This design was run with a modified .lib file in place of the original IHP SG13G2 PDK's. Gate delays, capacitances and power were changed (see the excerpt below), so these are not the results of the original IHP SG13G2. The PDK's .lef, .gds and wire RC files are unchanged.

`config.mk`:
```
export PLATFORM = ihp-sg13g2
export DESIGN_NAME = decode_stage_n
export DESIGN_NICKNAME = d
export VERILOG_FILES = /design/src/rtl/decode_stage_n_pkg.sv /design/src/rtl/decode_fifo.sv /design/src/rtl/decode_stage_n.sv
export SDC_FILE = /design/constraint.sdc
export NUM_CORES = 1
export LEC_CHECK = 0
export BUFFER_PORTS_ARGS = -buffer_cell sg13g2_buf_4
export CORE_MARGIN = 17
export CORE_UTILIZATION = 55
export CTS_BUF_LIST = sg13g2_buf_8 sg13g2_buf_16
export DETAILED_ROUTE_END_ITERATION = 8
export LIB_FILES = /design/modified/sg13g2_stdcell_typ_1p20V_25C.lib
export MAX_ROUTING_LAYER = Metal4
export PLACE_DENSITY = 0.81
export REMOVE_ABC_BUFFERS = 1
export SLEW_MARGIN = 20
export SYNTH_ARGS = -nofsm -noshare
export SYNTH_HDL_FRONTEND = slang
export SYNTH_SLANG_ARGS = --single-unit
```
`constraint.sdc`:
```
create_clock -name clk -period 1.1 [get_ports clk]
set_input_delay 0.165 -clock clk [delete_from_list [all_inputs] [get_ports clk]]
set_output_delay 0.165 -clock clk [all_outputs]
set_load 0.005 [all_outputs]
```
`src/rtl/decode_stage_n_pkg.sv`:
```
// decode_stage_n_pkg: opcode map, decoded-control struct and saturating count helper for the decode stage
`ifndef AXIS_CPU_COUNT_SAT
`define AXIS_CPU_COUNT_SAT(v) ((&(v)) ? (v) : (v) + 1'b1)
`endif
package decode_stage_n_pkg;
  localparam logic [2:0] OP_ALU  = 3'b100;
  localparam logic [2:0] OP_JMP  = 3'b110;
  localparam logic [2:0] OP_JMPC = 3'b111;
  localparam int BSEL_BIT = 4;
  typedef struct packed {
    logic reads_a;
    logic reads_x;
    logic decode_en;
    logic is_jmp;
  } dec_t;
  function automatic dec_t decode(input logic [2:0] op, input logic bsel);
    dec_t d;
    d.is_jmp    = (op == OP_JMP) || (op == OP_JMPC);
    d.reads_a   = (op == OP_ALU) || d.is_jmp;
    d.reads_x   = ((op == OP_ALU) || (op == OP_JMPC)) && bsel;
    d.decode_en = (op == OP_ALU) || (op == OP_JMPC);
    return d;
  endfunction
endpackage

```
`src/rtl/decode_fifo.sv`:
```
// decode_fifo: circular buffer of {instr, count} with flush, per-cycle count ageing and occupancy
module decode_fifo #(
  parameter int INSTR_W = 8,
  parameter int DEPTH   = 2,
  parameter int COUNT_W = 6,
  parameter int OW      = $clog2(DEPTH + 1)
) (
  input  logic               clk,
  input  logic               rst_n,
  input  logic               push,
  input  logic               pop,
  input  logic               flush,
  input  logic               age,
  input  logic [INSTR_W-1:0] din_instr,
  input  logic [COUNT_W-1:0] din_count,
  output logic [INSTR_W-1:0] head_instr,
  output logic [COUNT_W-1:0] head_count,
  output logic [OW-1:0]      occupancy,
  output logic               empty,
  output logic               full
);
  localparam int PW = (DEPTH > 1) ? $clog2(DEPTH) : 1;
  logic [INSTR_W-1:0] mem_i [DEPTH];
  logic [COUNT_W-1:0] mem_c [DEPTH];
  logic [PW-1:0]      rd, wr;
  logic               do_push, do_pop;
  function automatic logic [PW-1:0] nxt(input logic [PW-1:0] p);
    return (p == PW'(DEPTH - 1)) ? '0 : p + 1'b1;
  endfunction
  assign empty      = occupancy == '0;
  assign full       = occupancy == OW'(DEPTH);
  assign do_push    = push && !full;
  assign do_pop     = pop && !empty;
  assign head_instr = mem_i[rd];
  assign head_count = mem_c[rd];
  // Ageing touches every slot; stale slots are overwritten on push, and a popped head leaves anyway.
  always_ff @(posedge clk or negedge rst_n) begin
    if (!rst_n) begin
      rd        <= '0;
      wr        <= '0;
      occupancy <= '0;
      for (int i = 0; i < DEPTH; i++) begin
        mem_i[i] <= '0;
        mem_c[i] <= '0;
      end
    end else if (flush) begin
      rd        <= '0;
      wr        <= '0;
      occupancy <= '0;
    end else begin
      rd        <= do_pop ? nxt(rd) : rd;
      wr        <= do_push ? nxt(wr) : wr;
      occupancy <= occupancy + OW'(do_push) - OW'(do_pop);
      for (int i = 0; i < DEPTH; i++) begin
        if (do_push && wr == PW'(i)) begin
          mem_i[i] <= din_instr;
          mem_c[i] <= din_count;
        end else if (age) begin
          mem_c[i] <= `AXIS_CPU_COUNT_SAT(mem_c[i]);
        end
      end
    end
  end
endmodule

```
`src/rtl/decode_stage_n.sv`:
```
// decode_stage_n: instruction decode, RAW-hazard stall and elastic buffering between fetch and execute
// Optional DECODE_STALL_STATS_EN adds a saturating 16-bit stall_cycles counter output.
module decode_stage_n
  import decode_stage_n_pkg::*;
#(
  parameter int INSTR_W = 8,
  parameter int DEPTH   = 2,
  parameter int COUNT_W = 6,
  parameter int NUM_HAZ = 2
) (
  input  logic                         clk,
  input  logic                         rst_n,
  input  logic [INSTR_W-1:0]           instr_in,
  input  logic                         flush,
  input  logic [NUM_HAZ-1:0]           writes_A,
  input  logic [NUM_HAZ-1:0]           writes_X,
  output logic                         B_sel,
  output logic [3:0]                   ALU_sel,
  output logic                         ALU_en,
  output logic [INSTR_W-1:0]           instr_out,
  input  logic                         PC_en,
  input  logic [COUNT_W-1:0]           icount,
  output logic [COUNT_W-1:0]           ocount,
  input  logic                         prev_vld,
  output logic                         rdy,
  output logic                         vld,
  input  logic                         next_rdy,
  output logic [$clog2(DEPTH+1)-1:0]   occupancy
`ifdef DECODE_STALL_STATS_EN
  ,
  output logic [15:0]                  stall_cycles
`endif
);
  dec_t               dec;
  logic               stalled, full, empty, accept;
  logic [COUNT_W-1:0] cnt_in;
  assign dec     = decode(instr_in[INSTR_W-1 -: 3], instr_in[BSEL_BIT]);
  assign stalled = (dec.reads_a && |writes_A) || (dec.reads_x && |writes_X);
  // rdy is built only from local state and hazards so no ready path runs through next_rdy.
  assign rdy     = !full && !stalled && !flush;
  assign accept  = prev_vld && rdy;
  assign vld     = !empty;
  assign ALU_en  = dec.decode_en && accept;
  assign B_sel   = instr_in[BSEL_BIT];
  assign ALU_sel = dec.is_jmp ? 4'd0 : instr_in[3:0];
  assign cnt_in  = PC_en ? `AXIS_CPU_COUNT_SAT(icount) : icount;
  decode_fifo #(
    .INSTR_W(INSTR_W),
    .DEPTH  (DEPTH),
    .COUNT_W(COUNT_W)
  ) u_fifo (
    .clk       (clk),
    .rst_n     (rst_n),
    .push      (accept),
    .pop       (vld && next_rdy),
    .flush     (flush),
    .age       (PC_en),
    .din_instr (instr_in),
    .din_count (cnt_in),
    .head_instr(instr_out),
    .head_count(ocount),
    .occupancy (occupancy),
    .empty     (empty),
    .full      (full)
  );
`ifdef DECODE_STALL_STATS_EN
  always_ff @(posedge clk or negedge rst_n) begin
    if (!rst_n) stall_cycles <= '0;
    else if (prev_vld && stalled && !flush && stall_cycles != 16'hFFFF) stall_cycles <= stall_cycles + 16'd1;
  end
`endif
endmodule

```
`ihp-sg13g2_excerpts/config.mk`:
```
# Excerpt of ihp-sg13g2/config.mk
# The design's config.mk overrides what is set with ?=.
export DONT_USE_CELLS += \
sg13g2_lgcp_1 \
sg13g2_sighold \
sg13g2_slgcp_1 \
sg13g2_dfrbp_2
export MIN_ROUTING_LAYER    ?= Metal2
export MAX_ROUTING_LAYER    ?= Metal5
```
`ihp-sg13g2_excerpts/tech.lef`:
```
# Excerpt of ihp-sg13g2/lef/sg13g2_tech.lef
LAYER Metal2
  TYPE ROUTING ;
  DIRECTION VERTICAL ;
  PITCH 0.48 ;
  WIDTH 0.20 ;
END Metal2
LAYER Metal3
  TYPE ROUTING ;
  DIRECTION HORIZONTAL ;
  PITCH 0.42 ;
  WIDTH 0.20 ;
END Metal3
LAYER Metal4
  TYPE ROUTING ;
  DIRECTION VERTICAL ;
  PITCH 0.48 ;
  WIDTH 0.20 ;
END Metal4
LAYER Metal5
  TYPE ROUTING ;
  DIRECTION HORIZONTAL ;
  PITCH 0.42 ;
  WIDTH 0.20 ;
END Metal5
# Excerpt of ihp-sg13g2/lef/sg13g2_stdcell.lef
SITE CoreSite
  CLASS CORE ;
  SIZE 0.48 BY 3.78 ;
END CoreSite
```
`ihp-sg13g2_excerpts/setRC.tcl`:
```
# Excerpt of ihp-sg13g2/setRC.tcl
# Resistance in kohm and capacitance in pF, per um of wire. Final timing uses extracted values instead.
set_layer_rc -layer Metal2 -resistance 2.53519E-03 -capacitance 1.69121E-04
set_layer_rc -layer Metal3 -resistance 1.54329E-03 -capacitance 1.82832E-04
set_layer_rc -layer Metal4 -resistance 6.31424E-04 -capacitance 1.66454E-04
set_layer_rc -layer Metal5 -resistance 6.84051E-04 -capacitance 8.57431E-05
set_wire_rc -signal -resistance 2.07259E-03 -capacitance 1.73072E-04
set_wire_rc -clock -resistance 2.48603E-03 -capacitance 1.44812E-04
```
`ihp-sg13g2_excerpts/modified/cells.lib`:
```
/* modified .lib: these are not the original PDK's values */
/* Excerpt of the modified library that the flow read. Cells: for some kinds of gate, the type with
   the most total area after synthesis of run 1. It also covers part of the worst setup path after
   layout of run 1. Delay tables are given for some arcs of that path, cut to the rows and columns
   near its slews and loads. Where several tables fit an arc's edges, the slowest sets its delay;
   tables that set no delay on this path are left out. The other tables are samples, cut to their
   first index points. Everything else is left out. */
/* /design/modified/sg13g2_stdcell_typ_1p20V_25C.lib (modified) */
library (sg13g2_stdcell_typ_1p20V_25C) {
  delay_model : table_lookup;
  capacitive_load_unit (1,pf);
  leakage_power_unit : "1pW";
  time_unit : "1ns";
  voltage_unit : "1V";
  nom_voltage : 1.2;
  power_lut_template (POWER_7x7ds1) {
    variable_1 : input_transition_time;
    variable_2 : total_output_net_capacitance;
  }
  lu_table_template (TIMING_DELAY_7x7ds1) {
    variable_1 : input_net_transition;
    variable_2 : total_output_net_capacitance;
  }
  power_lut_template (passive_POWER_7x1ds1) {
    variable_1 : input_transition_time;
  }
  cell (sg13g2_a221oi_1) {
    area : 14.5152;
    cell_leakage_power : 71.0352;
    pin (Y) {
      direction : "output";
      function : "!((A1*A2)+(B1*B2)+C1)";
      max_capacitance : 0.3;
      timing () {
        related_pin : "A1";
        timing_sense : negative_unate;
        timing_type : combinational;
        cell_rise (TIMING_DELAY_7x7ds1) {
          index_1 ("0.0186, 0.0966, 0.174");
          index_2 ("0.001, 0.0234");
          values ( \
            "0.0576666, 0.165969", \
            "0.072974, 0.182412", \
            "0.0835979, 0.194807" \
          );
        }
      }
    }
    pin (A1) {
      direction : "input";
      capacitance : 0.00269956;
    }
    pin (A2) {
      direction : "input";
      capacitance : 0.00273225;
    }
    pin (B1) {
      direction : "input";
      capacitance : 0.00266132;
    }
    pin (B2) {
      direction : "input";
      capacitance : 0.00274874;
    }
    pin (C1) {
      direction : "input";
      capacitance : 0.00259887;
    }
  }
  cell (sg13g2_and2_1) {
    area : 9.072;
    cell_leakage_power : 50.9157;
    pin (X) {
      direction : "output";
      function : "(A*B)";
      max_capacitance : 0.3;
    }
    pin (A) {
      direction : "input";
      capacitance : 0.0020849;
    }
    pin (B) {
      direction : "input";
      capacitance : 0.00207962;
    }
  }
  cell (sg13g2_and4_2) {
    area : 16.3296;
    pin (X) {
      direction : "output";
      function : "(A*B*C*D)";
      max_capacitance : 0.6;
      timing () {
        related_pin : "D";
        timing_sense : positive_unate;
        timing_type : combinational;
        cell_rise (TIMING_DELAY_7x7ds1) {
          index_1 ("0.0186, 0.0966, 0.174, 0.3294");
          index_2 ("0.001, 0.0468");
          values ( \
            "0.119273, 0.189528", \
            "0.139586, 0.210106", \
            "0.155002, 0.22609", \
            "0.179511, 0.252419" \
          );
        }
      }
    }
    pin (A) {
      direction : "input";
      capacitance : 0.00194641;
    }
    pin (B) {
      direction : "input";
      capacitance : 0.00204392;
    }
    pin (C) {
      direction : "input";
      capacitance : 0.00204212;
    }
    pin (D) {
      direction : "input";
      capacitance : 0.00204762;
    }
  }
  cell (sg13g2_buf_1) {
    area : 7.2576;
    pin (X) {
      direction : "output";
      function : "A";
      max_capacitance : 0.3;
      timing () {
        related_pin : "A";
        timing_sense : positive_unate;
        timing_type : combinational;
        cell_rise (TIMING_DELAY_7x7ds1) {
          index_1 ("0.0186, 0.0966, 0.174");
          index_2 ("0.0234, 0.039");
          values ( \
            "0.0853331, 0.117579", \
            "0.110429, 0.142727", \
            "0.126376, 0.158614" \
          );
        }
      }
    }
    pin (A) {
      direction : "input";
      capacitance : 0.00248973;
    }
  }
  cell (sg13g2_buf_8) {
    area : 23.5872;
    cell_leakage_power : 311.711;
    pin (X) {
      direction : "output";
      function : "A";
      max_capacitance : 2.4;
    }
    pin (A) {
      direction : "input";
      capacitance : 0.00942236;
    }
  }
  cell (sg13g2_dfrbpq_1) {
    area : 48.9888;
    cell_leakage_power : 245.048;
    pin (Q) {
      direction : "output";
      function : "IQ";
      max_capacitance : 0.3;
      timing () {
        related_pin : "CLK";
        timing_sense : non_unate;
        timing_type : rising_edge;
        cell_rise (TIMING_DELAY_7x7ds1) {
          index_1 ("0.0186, 0.0966, 0.174");
          index_2 ("0.001, 0.0234");
          values ( \
            "0.139118, 0.197185", \
            "0.172556, 0.231135", \
            "0.195401, 0.253873" \
          );
        }
      }
    }
    pin (CLK) {
      direction : "input";
      capacitance : 0.0026312;
      internal_power () {
        rise_power (passive_POWER_7x1ds1) {
          index_1 ("0.0186, 0.0966, 0.174");
          values ( \
            "0.0144713, 0.0139653, 0.0139998" \
          );
        }
      }
    }
    pin (D) {
      direction : "input";
      capacitance : 0.00134864;
    }
    pin (RESET_B) {
      direction : "input";
      capacitance : 0.00483233;
    }
    ff (IQ,IQN) {
      clear : "RESET_B'";
      clocked_on : "CLK";
      next_state : "D";
    }
  }
  cell (sg13g2_inv_1) {
    area : 5.4432;
    cell_leakage_power : 28.3514;
    pin (Y) {
      direction : "output";
      function : "!(A)";
      max_capacitance : 0.3;
      timing () {
        related_pin : "A";
        timing_sense : negative_unate;
        timing_type : combinational;
        cell_rise (TIMING_DELAY_7x7ds1) {
          index_1 ("0.0186, 0.0966");
          index_2 ("0.001, 0.0234");
          values ( \
            "0.0135727, 0.056032", \
            "0.02629, 0.0840701" \
          );
        }
      }
    }
    pin (A) {
      direction : "input";
      capacitance : 0.00272408;
    }
  }
  cell (sg13g2_mux2_1) {
    area : 18.144;
    cell_leakage_power : 103.462;
    pin (X) {
      direction : "output";
      function : "(!S*A0)+(S*A1)";
      max_capacitance : 0.3;
      internal_power () {
        related_pin : "S";
        rise_power (POWER_7x7ds1) {
          index_1 ("0.0186, 0.0966");
          index_2 ("0.001, 0.0234");
          values ( \
            "0.0110737, 0.011538", \
            "0.0109622, 0.011403" \
          );
        }
      }
    }
    pin (A0) {
      direction : "input";
      capacitance : 0.00269713;
    }
    pin (A1) {
      direction : "input";
      capacitance : 0.00279807;
    }
    pin (S) {
      direction : "input";
      capacitance : 0.0048988;
    }
  }
  cell (sg13g2_mux2_2) {
    area : 19.9584;
    pin (X) {
      direction : "output";
      function : "(!S*A0)+(S*A1)";
      max_capacitance : 0.6;
      timing () {
        related_pin : "S";
        timing_sense : negative_unate;
        timing_type : combinational;
        when : "(A0 * !A1)";
        cell_fall (TIMING_DELAY_7x7ds1) {
          index_1 ("0.0966, 0.174");
          index_2 ("0.001, 0.0468");
          values ( \
            "0.137255, 0.193236", \
            "0.152383, 0.208226" \
          );
        }
      }
    }
    pin (A0) {
      direction : "input";
      capacitance : 0.00268892;
    }
    pin (A1) {
      direction : "input";
      capacitance : 0.00278901;
    }
    pin (S) {
      direction : "input";
      capacitance : 0.00489091;
    }
  }
  cell (sg13g2_nand2_1) {
    area : 7.2576;
    cell_leakage_power : 46.31;
    pin (Y) {
      direction : "output";
      function : "!(A*B)";
      max_capacitance : 0.3;
      timing () {
        related_pin : "A";
        timing_sense : negative_unate;
        timing_type : combinational;
        cell_rise (TIMING_DELAY_7x7ds1) {
          index_1 ("0.0186, 0.0966, 0.174");
          index_2 ("0.001, 0.0234, 0.039");
          values ( \
            "0.0134036, 0.0512476, 0.0767566", \
            "0.0257863, 0.0764127, 0.102832", \
            "0.0319658, 0.0963517, 0.125926" \
          );
        }
      }
    }
    pin (A) {
      direction : "input";
      capacitance : 0.00277049;
    }
    pin (B) {
      direction : "input";
      capacitance : 0.002859;
    }
  }
  cell (sg13g2_nor2_1) {
    area : 7.2576;
    cell_leakage_power : 38.974;
    pin (Y) {
      direction : "output";
      function : "!(A+B)";
      max_capacitance : 0.3;
    }
    pin (A) {
      direction : "input";
      capacitance : 0.00249336;
    }
    pin (B) {
      direction : "input";
      capacitance : 0.00239363;
    }
  }
  cell (sg13g2_nor3_1) {
    area : 9.072;
    pin (Y) {
      direction : "output";
      function : "!(A+B+C)";
      max_capacitance : 0.3;
      timing () {
        related_pin : "C";
        timing_sense : negative_unate;
        timing_type : combinational;
        cell_rise (TIMING_DELAY_7x7ds1) {
          index_1 ("0.0186, 0.0966");
          index_2 ("0.001, 0.0234");
          values ( \
            "0.0318826, 0.148424", \
            "0.0463582, 0.165486" \
          );
        }
      }
    }
    pin (A) {
      direction : "input";
      capacitance : 0.002469;
    }
    pin (B) {
      direction : "input";
      capacitance : 0.00247825;
    }
    pin (C) {
      direction : "input";
      capacitance : 0.00237698;
    }
  }
  cell (sg13g2_o21ai_1) {
    area : 9.072;
    cell_leakage_power : 51.9224;
    pin (Y) {
      direction : "output";
      function : "!((A1+A2)*B1)";
      max_capacitance : 0.3;
      timing () {
        related_pin : "A1";
        timing_sense : negative_unate;
        timing_type : combinational;
        cell_rise (TIMING_DELAY_7x7ds1) {
          index_1 ("0.0186, 0.0966, 0.174");
          index_2 ("0.001, 0.0234, 0.039");
          values ( \
            "0.0614942, 0.205737, 0.304505", \
            "0.0877204, 0.235549, 0.334578", \
            "0.104773, 0.261064, 0.360455" \
          );
        }
      }
      internal_power () {
        related_pin : "B1";
        rise_power (POWER_7x7ds1) {
          index_1 ("0.0186, 0.0966, 0.174");
          index_2 ("0.001, 0.0234, 0.039");
          values ( \
            "0.00167436, 0.0021821, 0.00217457", \
            "0.00152273, 0.00194875, 0.00198728", \
            "0.00166932, 0.00180573, 0.00194054" \
          );
        }
      }
    }
    pin (A1) {
      direction : "input";
      capacitance : 0.00367499;
    }
    pin (A2) {
      direction : "input";
      capacitance : 0.00364125;
    }
    pin (B1) {
      direction : "input";
      capacitance : 0.0034985;
    }
  }
  cell (sg13g2_or2_2) {
    area : 10.8864;
    cell_leakage_power : 73.9724;
    pin (X) {
      direction : "output";
      function : "(A+B)";
      max_capacitance : 0.6;
      timing () {
        related_pin : "A";
        timing_sense : positive_unate;
        timing_type : combinational;
        cell_rise (TIMING_DELAY_7x7ds1) {
          index_1 ("0.0186, 0.0966");
          index_2 ("0.001, 0.0468");
          values ( \
            "0.0632485, 0.131278", \
            "0.102716, 0.171475" \
          );
        }
      }
    }
    pin (A) {
      direction : "input";
      capacitance : 0.00201399;
    }
    pin (B) {
      direction : "input";
      capacitance : 0.00187258;
    }
  }
  cell (sg13g2_xnor2_1) {
    area : 14.5152;
    cell_leakage_power : 89.5928;
    pin (Y) {
      direction : "output";
      function : "!(A^B)";
      max_capacitance : 0.3;
      timing () {
        related_pin : "A";
        timing_sense : non_unate;
        timing_type : combinational;
        cell_rise (TIMING_DELAY_7x7ds1) {
          index_1 ("0.0186, 0.0966");
          index_2 ("0.001, 0.0234");
          values ( \
            "0.0500444, 0.171502", \
            "0.0753828, 0.201096" \
          );
        }
      }
    }
    pin (A) {
      direction : "input";
      capacitance : 0.0053407;
    }
    pin (B) {
      direction : "input";
      capacitance : 0.00483389;
    }
  }
}
```
Results with the modified .lib:
# Yosys cells after proc, flatten, opt, wreduce, memory -nomap -nowiden
# Cells that the tools add are included.
[word_totals]
register_bits = 32
in_bits = 24
out_inout_bits = 24
elab_cells = 80
[op_classes]
n_addsub = 7
order_cmp = 1
n_eq_ne = 6
muxes = 22
bitwise_logic = 3
n_reduce_logical = 34
[ops]
columns = ["cell", "n"]
rows = [
  ["6-bit two-way mux", 11],
  ["8-bit two-way mux", 3],
  ["6-bit by 1-bit adder with 6-bit output (second input constant)", 3],
  ["6-bit AND reduction", 3],
  ["1-bit logical AND", 12],
  ["3-bit == test (second input constant)", 3],
  ["2-bit nonzero test", 4],
  ["1-bit two-way mux", 6],
  ["3-bit AND reduction", 2],
  ["1-bit zero test", 4],
  ["1-bit logical OR", 4],
  ["4-bit two-way mux", 1],
  ["2-bit by 1-bit != test with 1-bit output (second input constant)", 2],
  ["2-bit AND reduction", 2],
  ["2-bit OR reduction", 2],
  ["1-bit adder (second input constant)", 2],
  ["2-bit by 1-bit adder with 2-bit output", 1],
  ["2-bit == test (second input constant)", 1],
  ["2-bit >= comparator (second input constant)", 1],
  ["2-bit zero test", 1],
  ["2-bit two-way mux", 1],
  ["1-bit inverter", 2],
  ["1-bit inverter with 2-bit output", 1],
  ["2-bit by 1-bit subtractor with 2-bit output", 1],
]

# Logic depth before layout (Yosys ltp)
# Gate-level depths: netlist of run 1.
[logic_depth]
ltp_word = 13
depth_mapped = 7
depth_no_buf = 5

# By module
# From an unflattened synthesis of run 1, not the netlist that was laid out.
[hier_totals]
cells_unflattened = 226
hier_area_um2 = 3652.2
[by_module_without_submodules]
columns = ["mod", "n_inst", "cells_each", "area_each_um2", "seq_area_each_um2"]
rows = [
  ["decode_fifo", 1, 184, 3251.3, 1567.6],
  ["decode_stage_n", 1, 42, 400.9, 0.0],
]

# Least setup slack after synthesis of run 1
# No wires, ideal clock.
[synth_path]
path_kind = "input to register"
start = "in writes_X[0]"
end = "reg u_fifo.mem_i[0] in the netlist's numbering"
setup_ns = 0.106
t_arrival_ns = 0.682
required_ns = 0.994
setup_slack_ns = 0.312
stages = 6
path_buffers = 2
cell_sequence = "or2_2 > nand4_1 > and4_2 > buf_8 > buf_16 > mux2_2"
[synth_between]
elab_chain_len = 10
[synth_rtl]
columns = ["element", "line_no", "source"]
rows = [
  ["start: declaration", "decode_stage_n.sv:16", "input logic [NUM_HAZ-1:0] writes_X,"],
  ["2-bit OR reduction", "decode_stage_n.sv:38", "assign stalled = (dec.reads_a && |writes_A) || (dec.reads_x && |writes_X);"],
  ["1-bit logical AND", "decode_stage_n.sv:38", ""],
  ["1-bit logical OR", "decode_stage_n.sv:38", ""],
  ["1-bit zero test", "decode_stage_n.sv:40", "assign rdy = !full && !stalled && !flush;"],
  ["1-bit logical AND (2 in a row)", "decode_stage_n.sv:40", ""],
  ["1-bit logical AND", "decode_stage_n.sv:41", "assign accept = prev_vld && rdy;"],
  ["1-bit logical AND", "decode_fifo.sv:32", "assign do_push = push && !full;"],
  ["1-bit logical AND", "decode_fifo.sv:55", "if (do_push && wr == PW'(i)) begin"],
  ["2-bit AND reduction (no source line)", "--", ""],
  ["end signal: indexed assignment", "decode_fifo.sv:56", "mem_i[i] <= din_instr;"],
  ["end: declaration", "decode_fifo.sv:23", "logic [INSTR_W-1:0] mem_i [DEPTH];"],
]
# No other way between the ends.
# A chain may end at the register's enable or synchronous reset.

# Worst setup path after layout of run 1
[layout_path]
start = "reg u_fifo.occupancy[0]"
end = "reg u_fifo.mem_i[7] in the netlist's numbering"
[layout_between]
elab_chain_len = 8
[layout_rtl]
columns = ["element", "line_no", "source"]
rows = [
  ["start: declaration", "decode_fifo.sv:18", "output logic [OW-1:0] occupancy,"],
  ["start signal: assignment", "decode_fifo.sv:53", "occupancy <= occupancy + OW'(do_push) - OW'(do_pop);"],
  ["2-bit == test (*)", "decode_fifo.sv:31", "assign full = occupancy == OW'(DEPTH);"],
  ["1-bit zero test (*)", "decode_fifo.sv:32, decode_stage_n.sv:40", ""],
  ["1-bit logical AND (2 in a row)", "decode_stage_n.sv:40", ""],
  ["1-bit logical AND", "decode_stage_n.sv:41", ""],
  ["1-bit logical AND (*)", "decode_fifo.sv:32", ""],
  ["1-bit logical AND (*)", "decode_fifo.sv:55", ""],
  ["2-bit AND reduction (no source line) (*)", "--", ""],
]
# Mark *: on every way between the ends. The rest lies on a longest branch, timed or not.

# Cells and area after synthesis of run 1, for the excerpt's cell types
[synth_cell_usage]
columns = ["cell_type", "n", "area_um2"]
rows = [
  ["dfrbpq_1", 32, 1567.6],
  ["mux2_1", 26, 471.7],
  ["o21ai_1", 19, 172.4],
  ["nand2_1", 21, 152.4],
  ["buf_8", 5, 117.9],
  ["a221oi_1", 8, 116.1],
  ["nor2_1", 12, 87.1],
  ["inv_1", 15, 81.6],
  ["nor3_1", 9, 81.6],
  ["and2_1", 7, 63.5],
  ["and4_2", 3, 49.0],
  ["xnor2_1", 3, 43.5],
  ["mux2_2", 2, 39.9],
  ["buf_1", 4, 29.0],
  ["or2_2", 1, 10.9],
  ["other types (14)", 49, 566.0],
  ["total", 216, 3650.5],
]

# Slew, load and delay along the final worst setup path of run 1
# Loads are pin plus wire capacitance. Wire resistance can move a delay away from a plain table lookup.
[layout_path_start]
path_kind = "register to register"
launch_clock_arrival_ns = 0.1202
[layout_path_arcs]
columns = ["cell_type", "arc", "edges", "input_wire_delay_ns", "in_slew_ns", "output_load_pF", "arc_delay_ns"]
rows = [
  ["dfrbpq_1", "CLK -> Q", "rise -> rise", 0.0000, 0.0169, 0.0233, 0.1960],
  ["nor2b_1", "A -> Y", "rise -> fall", 0.0003, 0.0896, 0.0143, 0.0495],
  ["nor3_1", "C -> Y", "fall -> rise", 0.0001, 0.0372, 0.0132, 0.0989],
  ["and4_2", "D -> X", "rise -> rise", 0.0000, 0.1134, 0.0350, 0.1950],
  ["buf_1", "A -> X", "rise -> rise", 0.0002, 0.0749, 0.0388, 0.1350],
  ["mux2_2", "S -> X", "rise -> fall", 0.0008, 0.1210, 0.0035, 0.1450],
]
[layout_capture]
t_arrival_ns = 0.9410
required_ns = 1.1171
setup_slack_ns = 0.1762

Results with the modified .lib:
==> metrics list, run 1 <==
- Input and output buffers added on the ports amount to 47.
- The final layout contains around 300 nets.
- Metal4 GRT Util: 0.002825
- Critical path's slowest cell: sg13g2_dfrbpq_1
- Critical path class: reg -> reg
- Clock-pin slew was measured on the worst setup and hold paths at around 0.02 ns.
- Fraction of synthesized cell area taken by the top area cell type: 0.4294
* Die span in x: 115.5 µm
- The wire-length estimate of the detail-placed layout is ~5.2 mm.
- Along the worst path, the maximum fanout reaches 8.
- The layout has ~310 filler cells.
- A synthesized cell averages 16.90 µm².
- Post-synthesis cell type count: 29
- Post-Route WL: 6.554 mm
* Share of final-layout standard cells stronger than drive strength 1: 0.2391
- Global-route wire length before repair: between 10 and 15 mm
- The most used flip-flop cell after synthesis is sg13g2_dfrbpq_1.
- The multi-input combinational cells in the finished layout cover a total of 1742 µm².
- Counting every instance in the synthesized netlist gives ~220.
- The path class of the tightest hold or removal check is in -> reg.
- The max-slew violation count came to 0.
* Maximum achievable frequency: 1.082 GHz
- Fin crit share: 0.8399
- The worst setup path is captured at a flip-flop.
- The initialized floorplan defines 21 standard-cell rows.
- The die is 115.5 µm tall.
- Measured against its own limit, the worst slew margin works out to 0.9342.
* TritonCTS clock tree: built
- Worst clock skew: ~0.0011 ns
- In the global route stage, Metal3 resource usage came out at 0.1119.
- The initial antenna violation count came to 0.
* Sequential element share of the synthesized area: 0.4294
- Inserted Diodes: 0
- Top cell type by total area after synthesis: sg13g2_dfrbpq_1
- Leakage: about 70 nW
- Data on the critical path is required at its endpoint by roughly 1.1 ns.
- Synthesis warning total: 1
- Pin count of the biggest net entering global routing: 9
- For this run the aggregate overflow at the end of global routing stands at 0.
- Traced cell by cell, the critical path runs through nor2b_1 > nor3_1 > and4_2 > buf_1 > mux2_2.
- Clock latency on the worst-skew pair: 0.12 ns
- The initial utilization of the core area, before any placement, comes to 0.5669.
* Most crowded layer after global routing: Metal2
* TritonCTS Buffers: 9
* Worst-case setup slack after placement: roughly 0.15 ns
* Well tap count: 0
- CTS sink cnt: 32
* Remaining antenna violation count after routing: 0
- In this run the clock root is driven by a sg13g2_buf_8.
* CP Data Arrival Time: around 0.94 ns
* Average vias per placed instance: approximately 6.2
* Residual DRC count: 0
- The smallest clock period supported by the final layout is computed as roughly 0.92 ns.
* Count of hold buffers inserted by post-cts repair: 0
- The final count of hold timing violations was 0.
- In this run the post-CTS setup repair buffer count came out at 0.
- The core region is 6439 µm².
* Commonest cells in the netlist: 32 x sg13g2_dfrbpq_1, 26 x sg13g2_mux2_1, 21 x sg13g2_nand2_1, 19 x sg13g2_o21ai_1, 15 x sg13g2_inv_1
* Final setup margin: 0.1761 ns
- In this run, the number of DRC markers left after iteration 0 of detailed routing was 120.
* Actual slew at the worst max-slew pin: 0.1650 ns
- Fin Setup TNS: 0 ns
- Cell types with the largest area share after synthesis: sg13g2_dfrbpq_1 43%, sg13g2_mux2_1 13%, sg13g2_o21ai_1 4.7%, sg13g2_nand2_1 4.2%, sg13g2_buf_8 3.2%
* Router iterations before antenna repair: 4
- Dominant cell by count in the synthesized netlist: sg13g2_dfrbpq_1
* Number of max-fanout violations in the final report: 0
* Startpoint type of the worst setup path: flip-flop
- Summing over every cut layer, the via total after detailed routing is between 1,500 and 2,000.
* H-Tree Level Count: 3
* Worst-case vdd ir drop: around 0.0078 V
* RSZ-0062 raised after global routing: false
- Post-CTS Resized: 0
- Broken down by cell family, the worst path's largest delay share belongs to simple AND/OR/NAND/NOR gates.
* I/O pin cnt: 48
* Bufs on Longest Clock Path: 2
- Metal2 GRT Util: 0.1766
- For this run, the slowest stage of the critical path takes roughly 0.2 ns.
- Outcome: completed
* Die footprint: 13,330 µm²
- Setup violations remaining at the end of the flow were counted as 0.
- GRT Overall Usage: 0.09864
* Average detailed-routed wire length per instance: between 20 and 25 µm
- Dividing total power by cell area gives a power density of between 1000 and 1500 nW/µm².
- Registers take 1568 µm².
- Flops & latches, synth: 32
- The mapped netlist covers between 3000 and 4000 µm².
- In this run the register-to-register setup slack is around 0.18 ns.
- At the end of routability-driven placement, the weighted congestion stood at ~0.65.
* Layout overhead on the synthesized area: 20.87%
* Buffers plus inverters on the worst setup path: 1
- Maxcap violations: 0
* Via count of the first global-routing pass: 1,790
==> tightest hold or removal path: cells and delay by family <==
| kind | cells | cell delay [ns] |
|---|---|---|
| AO/OA/AOI/OAI | 2 | 0.06 |
| buffers and inverters | 1 | 0.04 |
==> routing by layer <==
metal / wire length [µm] / vias to the layer above
Metal5: 0 / -
Metal4: 142 / 0
Metal3: 2984 / 30
Metal2: 3427 / 781
Metal1: - / 908
==> logic make-up (layout without fill, tap and decap cells) <==
family          Yosys count  count (layout)  synth area share
compound gates           41              41            0.1168
xor+xnor                  3               3           0.01193
buf+inv                  28              88           0.09344
flops                    32              32            0.4294
mux                      28              28            0.1402
simple gates             84              84            0.2083
==> where the power goes <==
part	switching (mW)	internal (mW)	total, mW
registers	0.159	2.74	2.90
logic	0.410	0.806	1.22
clock network	0.317	0.918	1.23
total	0.886	4.46	5.35
==> placed cells by master, fill, tap and decap left out <==
cell type / n
sg13g2_buf_4: 47
sg13g2_dfrbpq_1: 32
sg13g2_mux2_1: 26
sg13g2_nand2_1: 21
sg13g2_o21ai_1: 19
sg13g2_inv_1: 15
sg13g2_buf_1: 14
sg13g2_nor2_1: 12
sg13g2_a21oi_1: 10
sg13g2_nor3_1: 9
sg13g2_buf_8: 9
sg13g2_nand2b_1: 8
sg13g2_a221oi_1: 8
sg13g2_and2_1: 7
sg13g2_nand3_1: 6
sg13g2_nor2b_1: 5
sg13g2_and3_1: 5
sg13g2_xnor2_1: 3
sg13g2_and4_2: 3
sg13g2_nor4_1: 3
sg13g2_nand4_1: 2
sg13g2_mux2_2: 2
sg13g2_a21o_1: 2
sg13g2_a22oi_1: 2
sg13g2_buf_2: 2
sg13g2_or2_2: 1
sg13g2_and4_1: 1
sg13g2_inv_2: 1
sg13g2_nor2_2: 1
==> flip-flops by register name (all words and copies together), names as in the netlist <==
register,count
u_fifo.mem_i,16
u_fifo.mem_c,12
u_fifo.occupancy,2
u_fifo.rd,1
u_fifo.wr,1
==> through the flow <==
stage	std cells	util	total power, mW	area [µm²]	hold slack, ns
CTS	276	0.6853	5.371	4413	0.1796
detailed placement	267	0.6523	4.127	4200	0.2410
global route	276	0.6853	5.545	4413	0.1822
floorplan	204	-	3.482	3398	0.2045
global placement	267	0.6523	4.103	4200	0.2381
finish	276	0.6853	5.351	4413	0.1862
==> path summary, 6_finish.rpt <==
check                           depth (start not counted)                 from                  end
worst max-delay path                                    5  u_fifo.occupancy[0]      u_fifo.mem_i[7]
worst min-delay path                                    3             next_rdy  u_fifo.occupancy[0]
worst max register to register                          5  u_fifo.occupancy[0]      u_fifo.mem_i[7]
worst min register to register                          2     u_fifo.mem_c[11]     u_fifo.mem_c[11]
max in group asynchronous                               2                rst_n      u_fifo.mem_c[7]
min in group asynchronous                               1                rst_n     u_fifo.mem_i[10]
==> cell type report <==
type                       instances  share of cell area
multi-input combinational        156              0.3947
inverter                          16             0.02015
sequential                        32              0.3553
timing repair buffer              63              0.1817
clock buffer                       9             0.04811
Note: power is estimated with default switching activity, not from simulation.
==> run 2, diff against run 1 <==
- ABC_AREA: not set -> 1
- CORE_UTILIZATION: 55 -> 56
- PLACE_DENSITY: 0.81 -> 0.82
- clock period: 1.1 -> 0.9 ns (I/O delays scaled with it)
Results with the modified .lib:
==> metrics list, run 2 <==
- The number of different library cells in the post-synthesis netlist was 24 (-17%).
* Fin Setup TNS: 0 ns (unchanged)
- Count of hold buffers inserted by post-cts repair: 0 (unchanged)
- Maximum achievable frequency: roughly 1.2 GHz
- Critical path's slowest cell: sg13g2_dfrbpq_1
- Setup repair after global routing left no endpoint under its margin.
- The clock network latency to the later pin of the worst-skew pair is 0.12 ns (about the same).
- Compared with the post-synthesis result, the final layout area differs by 24.78%.
* Utilization of the core after routing: 0.7208 (+0.03550)
- Filler instances: 320 (+2.9%)
* Remaining antenna violation count after routing: 0 (unchanged)
* GRT Overall Usage: 0.1087 (+0.01002)
* Core Box Area: 6439 µm² (unchanged)
* Actual slew at the worst max-slew pin: 0.1673 ns (+0.002230 ns)
- The number of well-tap cells placed was 0 (unchanged).
* Outcome: completed
- The number of buffers on the longest clock path is 2 (unchanged).
* Number of max-fanout violations in the final report: 0 (unchanged)
* TritonCTS clock tree: built
- The tightest min-delay check is of the in -> reg type.
* Buffers plus inverters on the worst setup path: 2 (+1)
- Post-Synthesis Cell Area: 3720 µm² (+1.9%)
- CP Data Arrival Time: 0.68 ns (-0.26 ns)
* Synthesis warning total: 1 (unchanged)
* Number of flip-flops under the largest register name: 16 (unchanged)
* Residual DRC count: 0 (unchanged)
- Clock root buffer master: sg13g2_buf_8
- The via count normalized by instance count is 5.550 (-11%).
* Sequential element share of the synthesized area: 0.4215 (-0.007969)
* I/O pin cnt: 48 (unchanged)
- The overall die area came to 13,340 µm² (about the same).
- Worst setup path endpoint: instr_out[4]
* Die span in x: 115.5 µm (about the same)
- The final wirelength was 7.236 mm (+10%).
* Final std cell area, no fill: 4641 µm² (+5.2%)
- Chain of cells forming the critical path: buf_2 > mux2_1 > buf_4
- Worst r2r path cells: 10 (+5)
- Average detailed-routed wire length per instance: 21.16 µm (-11%)
- Critical path class: reg -> out
* Commonest cells after routing, fill and taps aside: 88 x sg13g2_nand2_1, 48 x sg13g2_buf_4, 35 x sg13g2_nor2_1
* Final count of pins violating max slew: 0 (unchanged)
- Top delay family on crit path: flip-flops
- Maxcap violations: 0 (unchanged)
- Highest fanout seen on the critical path: 7 (-1)
- The largest registers in the layout are u_fifo.mem_i: 16 flops, u_fifo.mem_c: 12 flops, u_fifo.occupancy: 2 flops.
- Inserted Diodes: 0 (unchanged)
- Worst clock skew: 0.002344 ns (+0.001212 ns)
* H-Tree Level Count: 3 (unchanged)
- Pwr Density: 1364 nW/µm² (+13%)
* Number of hold-slack violations in the final timing report: 0 (unchanged)
- The clock transition at the registers of the reported paths was 0.02 ns (about the same).
* Post-CTS Resized: 0 (unchanged)
* Average cell area after synthesis: 13.33 µm² (-21%)
* Type of element capturing the critical path: output pin
- Combined area of the multi-input logic cells: 1892 µm² (+8.6%)
- The number of standard cells after synthesis came to 279 (+29%).
* Fraction of synthesized cell area taken by the top area cell type: 0.4215 (-0.007969)
* CP startpoint: u_fifo.rd
* Commonest non-fill, non-tap cell in the layout: sg13g2_nand2_1
- Final std cells w/o fill: 342 (+24%)
* Overall die height: 115.5 µm (about the same)
- The residual overflow from global routing is 0 (unchanged).
* Placement row count: 21 (unchanged)
- Initial antenna violation count: 0 (unchanged)
- Flops & latches, synth: 32 (unchanged)
- The cell leakage power is 64.05 nW (-7.6%).
- CTS sink cnt: 32 (unchanged)
- Placer's final routability congestion estimate: 0.6667 (+1.9%)
- Metal3 routed wirelength: 3.309 mm (+11%)
- The count of TritonRoute iterations in the first routing pass came to 4 (unchanged).
- TritonCTS Buffers: 9 (unchanged)
- In the post-synthesis netlist, the biggest area contributors are sg13g2_dfrbpq_1 42%, sg13g2_nand2_1 17%, sg13g2_nor2_1 6.8%, sg13g2_a21oi_1 6.8%, sg13g2_mux2_1 4.9%.
- Global-route wire length before repair: 11.94 mm (+10%)
- The pin count of the biggest net entering global routing came to 9 (unchanged).
* Port-buffer cells: 47 (unchanged)
- Top cell type by total area after synthesis: sg13g2_dfrbpq_1
- Required @ worst endpoint: 0.76 ns (-0.36 ns)
* Metal2 WL: 3.752 mm (+9.5%)
* Worst-case vdd ir drop: 0.01150 V (+47%)
* Via count: 1,898 (+10%)
- The effective utilization at floorplan is 0.5776 (+0.01071).
- Stages on the worst setup path: 3 (-2)
- The most common cell in the synthesized netlist is sg13g2_nand2_1.
* Slew Limit Headroom: 0.9333 (about the same)
- Total Nets Final: 368 (+22%)
* Start of the worst register-to-register path: u_fifo.occupancy[0]
- Share of final-layout standard cells stronger than drive strength 1: 0.2193 (-0.01983)
* Final setup violating endpoints: 0 (unchanged)
* CP max stage delay: 0.23 ns (+0.03 ns)
* Sequential cell area: 1568 µm² (unchanged)
- Fin crit share: 0.9012
- Predominant post-synthesis flop cell: sg13g2_dfrbpq_1
- The half-perimeter wire length after placement was 5.901 mm (+12%).
* Startpoint type of the worst setup path: flip-flop
- The post-placement cell area was 4414 µm² (+5.1%).
- The via count of the first global-routing pass was 1,999 (+12%).
* Clock period minus final worst setup slack: roughly 0.8 ns
- The worst-case register-to-register setup slack was 0.11 ns (-0.07 ns).
- Metal4 routed WL: 174 µm (+23%)
- The register with the most flip-flops in the final layout is u_fifo.mem_i.
- The initial detailed-routing violation count came to 76 (-37%).
- Commonest cells in the netlist: 88 x sg13g2_nand2_1, 35 x sg13g2_nor2_1, 32 x sg13g2_dfrbpq_1, 28 x sg13g2_a21oi_1, 20 x sg13g2_inv_1
* End of the worst register-to-register path: u_fifo.mem_i[12]
* Total placed cells including tap cells: 332 (+24%)
-- run 2: cell count changes after synthesis, moves of 4 or more --
cell / change
sg13g2_a21oi_1: +18
sg13g2_a21oi_2: +4
sg13g2_a221oi_1: -8
sg13g2_and2_1: -6
sg13g2_and3_1: -4
sg13g2_inv_1: +5
sg13g2_mux2_1: -16
sg13g2_nand2_1: +67
sg13g2_nand2_2: +4
sg13g2_nand3_1: +6
sg13g2_nor2_1: +23
sg13g2_o21ai_1: -19
-- run 2: logic make-up after synthesis --
group / after synthesis / share of synthesized area
xor gates and xnor gates: 8 / 0.03122
buffers and inverters: 33 / 0.06976
muxes: 10 / 0.04878
and+or+nand+nor: 164 / 0.3449
DFF: 32 / 0.4215
AOI/OAI and AO/OA: 32 / 0.08390
-- run 2: worst register-to-register path: cells and delay by family, from the launching register on --
family / cells / stage delay (ns)
AOI/OAI and AO/OA: 2 / 0.07
DFF: 1 / 0.17
buffers and inverters: 3 / 0.23
and+or+nand+nor: 5 / 0.22
-- run 2: worst min path at each step --
stage	slack (ns)	end	from	cells after the start
4_1_cts	0.13	u_fifo.rd	flush	2
3_3_place_gp	0.22	u_fifo.mem_i[4]	u_fifo.mem_i[4]	2
5_1_grt	0.13	u_fifo.occupancy[0]	flush	2
2_1_floorplan	0.18	u_fifo.occupancy[0]	flush	1
3_5_place_dp	0.22	u_fifo.mem_i[11]	u_fifo.mem_i[11]	2
6_report	0.13	u_fifo.rd	flush	2
-- run 2: power by group --
part / internal [mW] / switching, mW
Combinational: 0.857 / 0.493
Clock: 1.12 / 0.383
Sequential: 3.26 / 0.215
Total: 5.24 / 1.09
-- run 2: cell type report --
type / instances / area share
Inverter: 23 / 0.02893
Timing Repair Buffer: 64 / 0.1798
Sequential cell: 32 / 0.3378
Clock buffer: 9 / 0.04574
Multi-Input combinational cell: 214 / 0.4077
-- run 2: routing by layer --
layer / up-vias / GRT usage / part of all wire
Metal1: 1034 / - / -
Metal2: 829 / 0.1886 / 0.52
Metal3: 35 / 0.1287 / 0.46
Metal4: 0 / 0.001766 / 0.024
Metal5: - / - / 0
-- run 2: through the flow --
step	hold slack, ns	power, mW	worst slack, ns
after floorplan	0.1782	4.153	0.1793
after global placement	0.2186	4.795	0.1237
after detailed placement	0.2230	4.841	0.09384
after CTS	0.1299	6.358	0.03682
after global routing	0.1283	6.601	0.02787
final	0.1339	6.333	0.08891
-- run 2: what timing repair did --
item / CTS / global route
endpoints found under the hold margin: 0 / 0
setup endpoints to repair: 0 / 1
setup buffers: 0 / 1
==> run 3, diff against run 2 <==
- BUFFER_PORTS_ARGS: -buffer_cell sg13g2_buf_4 -> -buffer_cell sg13g2_buf_2
- CTS_CLUSTER_SIZE: not set -> 5
Results with the modified .lib:
==> metrics list, run 3 (synthesis gave the netlist of run 2 again) <==
- Well tap count: 0 (unchanged)
- The routing usage on Metal3 is 0.1258 (-0.002883).
- The cell sitting at the root of the clock tree is a sg13g2_buf_8.
* Layout overhead on the synthesized area: 17.27%
* Bufs on Longest Clock Path: 2 (unchanged)
- The Metal2 demand-to-capacity share in global routing is 0.1829 (-0.005650).
- The count of final setup violators was 0 (unchanged).
- The clock transition at the registers of the reported paths was 0.02 ns (about the same).
* Pin count of the biggest net entering global routing: 9 (unchanged)
* Total Nets Final: 368 (unchanged)
- Final count of pins violating max slew: 0 (unchanged)
* End of the worst register-to-register path: u_fifo.mem_i[7]
* Die footprint: 13,340 µm² (unchanged)
* Start of the worst register-to-register path: u_fifo.occupancy[0]
- The multi-input combinational cell area is 1892 µm² (unchanged).
- The final wirelength came to 6.824 mm (-5.7%).
* Leakage: 67.09 nW (+4.8%)
- Buffers plus inverters on the worst setup path: 3 (+1)
- In the layout the commonest cells are 88 x sg13g2_nand2_1, 50 x sg13g2_buf_2, 35 x sg13g2_nor2_1.
* Min-Delay Endpoint: u_fifo.mem_i[8]
- The die outline width was 115.5 µm (unchanged).
* CTS sink cnt: 32 (unchanged)
* Clock period minus final worst setup slack: 0.8226 ns (+0.01150 ns)
* RSZ-0062 raised after global routing: false
* Area post-placement: 4148 µm² (-6.0%)
* Count of hold buffers inserted by post-cts repair: 0 (unchanged)
- Min-delay worst type: in -> reg
* CP Data Arrival Time: 0.69 ns (about the same)
* Outcome: completed
- Metal3 routed wirelength: 3.177 mm (-4.0%)
* Type of element capturing the critical path: output pin
- The count of fill cells added during filler insertion is 354 (+11%).
* Fin Setup TNS: 0 ns (unchanged)
- The period utilization is 0.9140 (+0.01278).
- The core occupancy in the finished layout is 0.6774 (-0.04339).
* Most crowded layer after global routing: Metal2
- Setup slack of the worst register-to-register path: 0.11 ns (about the same)
* Pwr Density: 1409 nW/µm² (+3.3%)
- TritonCTS clock tree: built
* Port-buffer cells: 47 (unchanged)
- The effective utilization at floorplan is 0.5776 (unchanged).
* Critical path class: reg -> out
- Remaining antenna violation count after routing: 0 (unchanged)
- GRT Overall Usage: 0.1053 (-0.003376)
- The initial antenna violation count is 0 (unchanged).
- The kind of cell with the highest combined delay along the critical path is simple AND/OR/NAND/NOR gates.
* Commonest non-fill, non-tap cell in the layout: sg13g2_nand2_1
- The worst hold path stage count is 3 (+1).
* Chain of cells forming the critical path: inv_2 > nand2_2 > nand2_2 > a21oi_2 > nand3_1 > buf_2 > nor2_1 > buf_2
- The count of boundary I/O pins is 48 (unchanged).
* Worst r2r path cells: 9 (-1)
- Overall die height: 115.5 µm (unchanged)
* HPWL after detailed placement: 5.528 mm (-6.3%)
- Core Box Area: 6439 µm² (unchanged)
- The number of standard-cell rows in the floorplan was 21 (unchanged).
* Metal4 GRT Util: 0 (-0.001766)
- The highest achievable clock rate is 1.216 GHz (-1.4%).
- The worst setup path is launched from a flip-flop.
- Required @ worst endpoint: 0.76 ns (about the same)
* Average detailed-routed wire length per instance: 19.95 µm (-5.7%)
* Largest registers ranked by flip-flop count: u_fifo.mem_i: 16 flops, u_fifo.mem_c: 12 flops, u_fifo.occupancy: 2 flops
* Hold path startpoint: instr_in[0]
- The delay of the slowest cell on the worst path is 0.17 ns (-0.06 ns).
- The normalized max-slew margin came to 0.9327 (about the same).
* Residual DRC count: 0 (unchanged)
* Sequential cell area: 1568 µm² (unchanged)
- Worst clock skew: 0.002114 ns (-0.0002304 ns)
- Largest register by flop count: u_fifo.mem_i
* Number of max-fanout violations in the final report: 0 (unchanged)
* Number of DRC violations after detailed-routing iteration 0: 81 (+6.6%)
- Metal2 WL: 3.570 mm (-4.9%)
- Number of hold-slack violations in the final timing report: 0 (unchanged)
- The count of TritonRoute iterations in the first routing pass is 4 (unchanged).
- The via count is 1,869 (-1.5%).
- Actual slew at the worst max-slew pin: 0.1686 ns (+0.001386 ns)
- The number of max-cap violations is 0 (unchanged).
- Total grt overflow: 0 (unchanged)
- Highest fanout seen on the critical path: 6 (-1)
- The share of final-layout standard cells stronger than drive strength 1 came to 0.2135 (-0.005848).
- Critical path's slowest cell: sg13g2_dfrbpq_1
- The clock network latency to the later pin of the worst-skew pair is 0.12 ns (about the same).
* Number of flip-flops under the largest register name: 16 (unchanged)
* Average vias per placed instance: 5.465 (-1.5%)
* Worst-case vdd ir drop: 0.01167 V (+1.5%)
- The total clock buffers created by CTS is 9 (unchanged).
- Placer's final routability congestion estimate: 0.6681 (+0.21%)
* Final std cell area, no fill: 4362 µm² (-6.0%)
- The number of diodes is 0 (unchanged).
- Global-route wire length before repair: 11.73 mm (-1.8%)
- Metal4 routed WL: 76 µm (-56%)
- Via count of the first global-routing pass: 2,028 (+1.5%)
* H-Tree Level Count: 3 (unchanged)
-- run 3: power breakdown --
part | internal (mW) | switching, mW | total, mW
clock | 1.12 | 0.382 | 1.50
sequential | 3.26 | 0.217 | 3.48
combinational | 0.685 | 0.477 | 1.16
-- run 3: area by class of cell --
type,count,area share
repair buffers,64,0.1273
flip-flops and latches,32,0.3594
multi-input cells,214,0.4339
inverters,23,0.03078
clock buffers,9,0.04867
-- run 3: worst reg2reg max path: cells and delay by family (launching register included) --
kind            cells  stage delay [ns]
simple gates        5             0.29
flops               1             0.17
buf+inv             2             0.16
compound gates      2             0.06
-- run 3: worst max path at each step --
stage,startpoint,to,slack (ns),depth (start not counted)
final,u_fifo.occupancy[0],ALU_en,0.08,8
after CTS,u_fifo.occupancy[0],ALU_en,0.05,8
after global routing,u_fifo.occupancy[0],ALU_en,0.02,8
after floorplan,u_fifo.occupancy[0],u_fifo.mem_c[11],0.18,10
after detailed placement,flush,u_fifo.mem_i[7],0.08,9
after global placement,flush,u_fifo.mem_i[7],0.1,9
-- run 3: repair_timing --
item | CTS | global route
setup endpoints to repair | 0 | 1
setup buffers | 0 | 0
gates resized for setup | 0 | 1
-- run 3: through the flow --
step | cells | hold WS [ns] | power [mW] | setup slack [ns]
after global placement | 333 | 0.2206 | 4.619 | 0.09838
after CTS | 342 | 0.1360 | 6.163 | 0.05206
final | 342 | 0.1420 | 6.145 | 0.07741
after detailed placement | 333 | 0.2217 | 4.655 | 0.07943
after global routing | 342 | 0.1354 | 6.396 | 0.01589
after floorplan | 269 | 0.1782 | 4.153 | 0.1793
-- run 3: metal layers --
metal / vias to the layer above / part of all wire
Metal1: 1037 / -
Metal2: 819 / 0.52
Metal3: 13 / 0.47
Metal4: 0 / 0.011
Metal5: - / 0
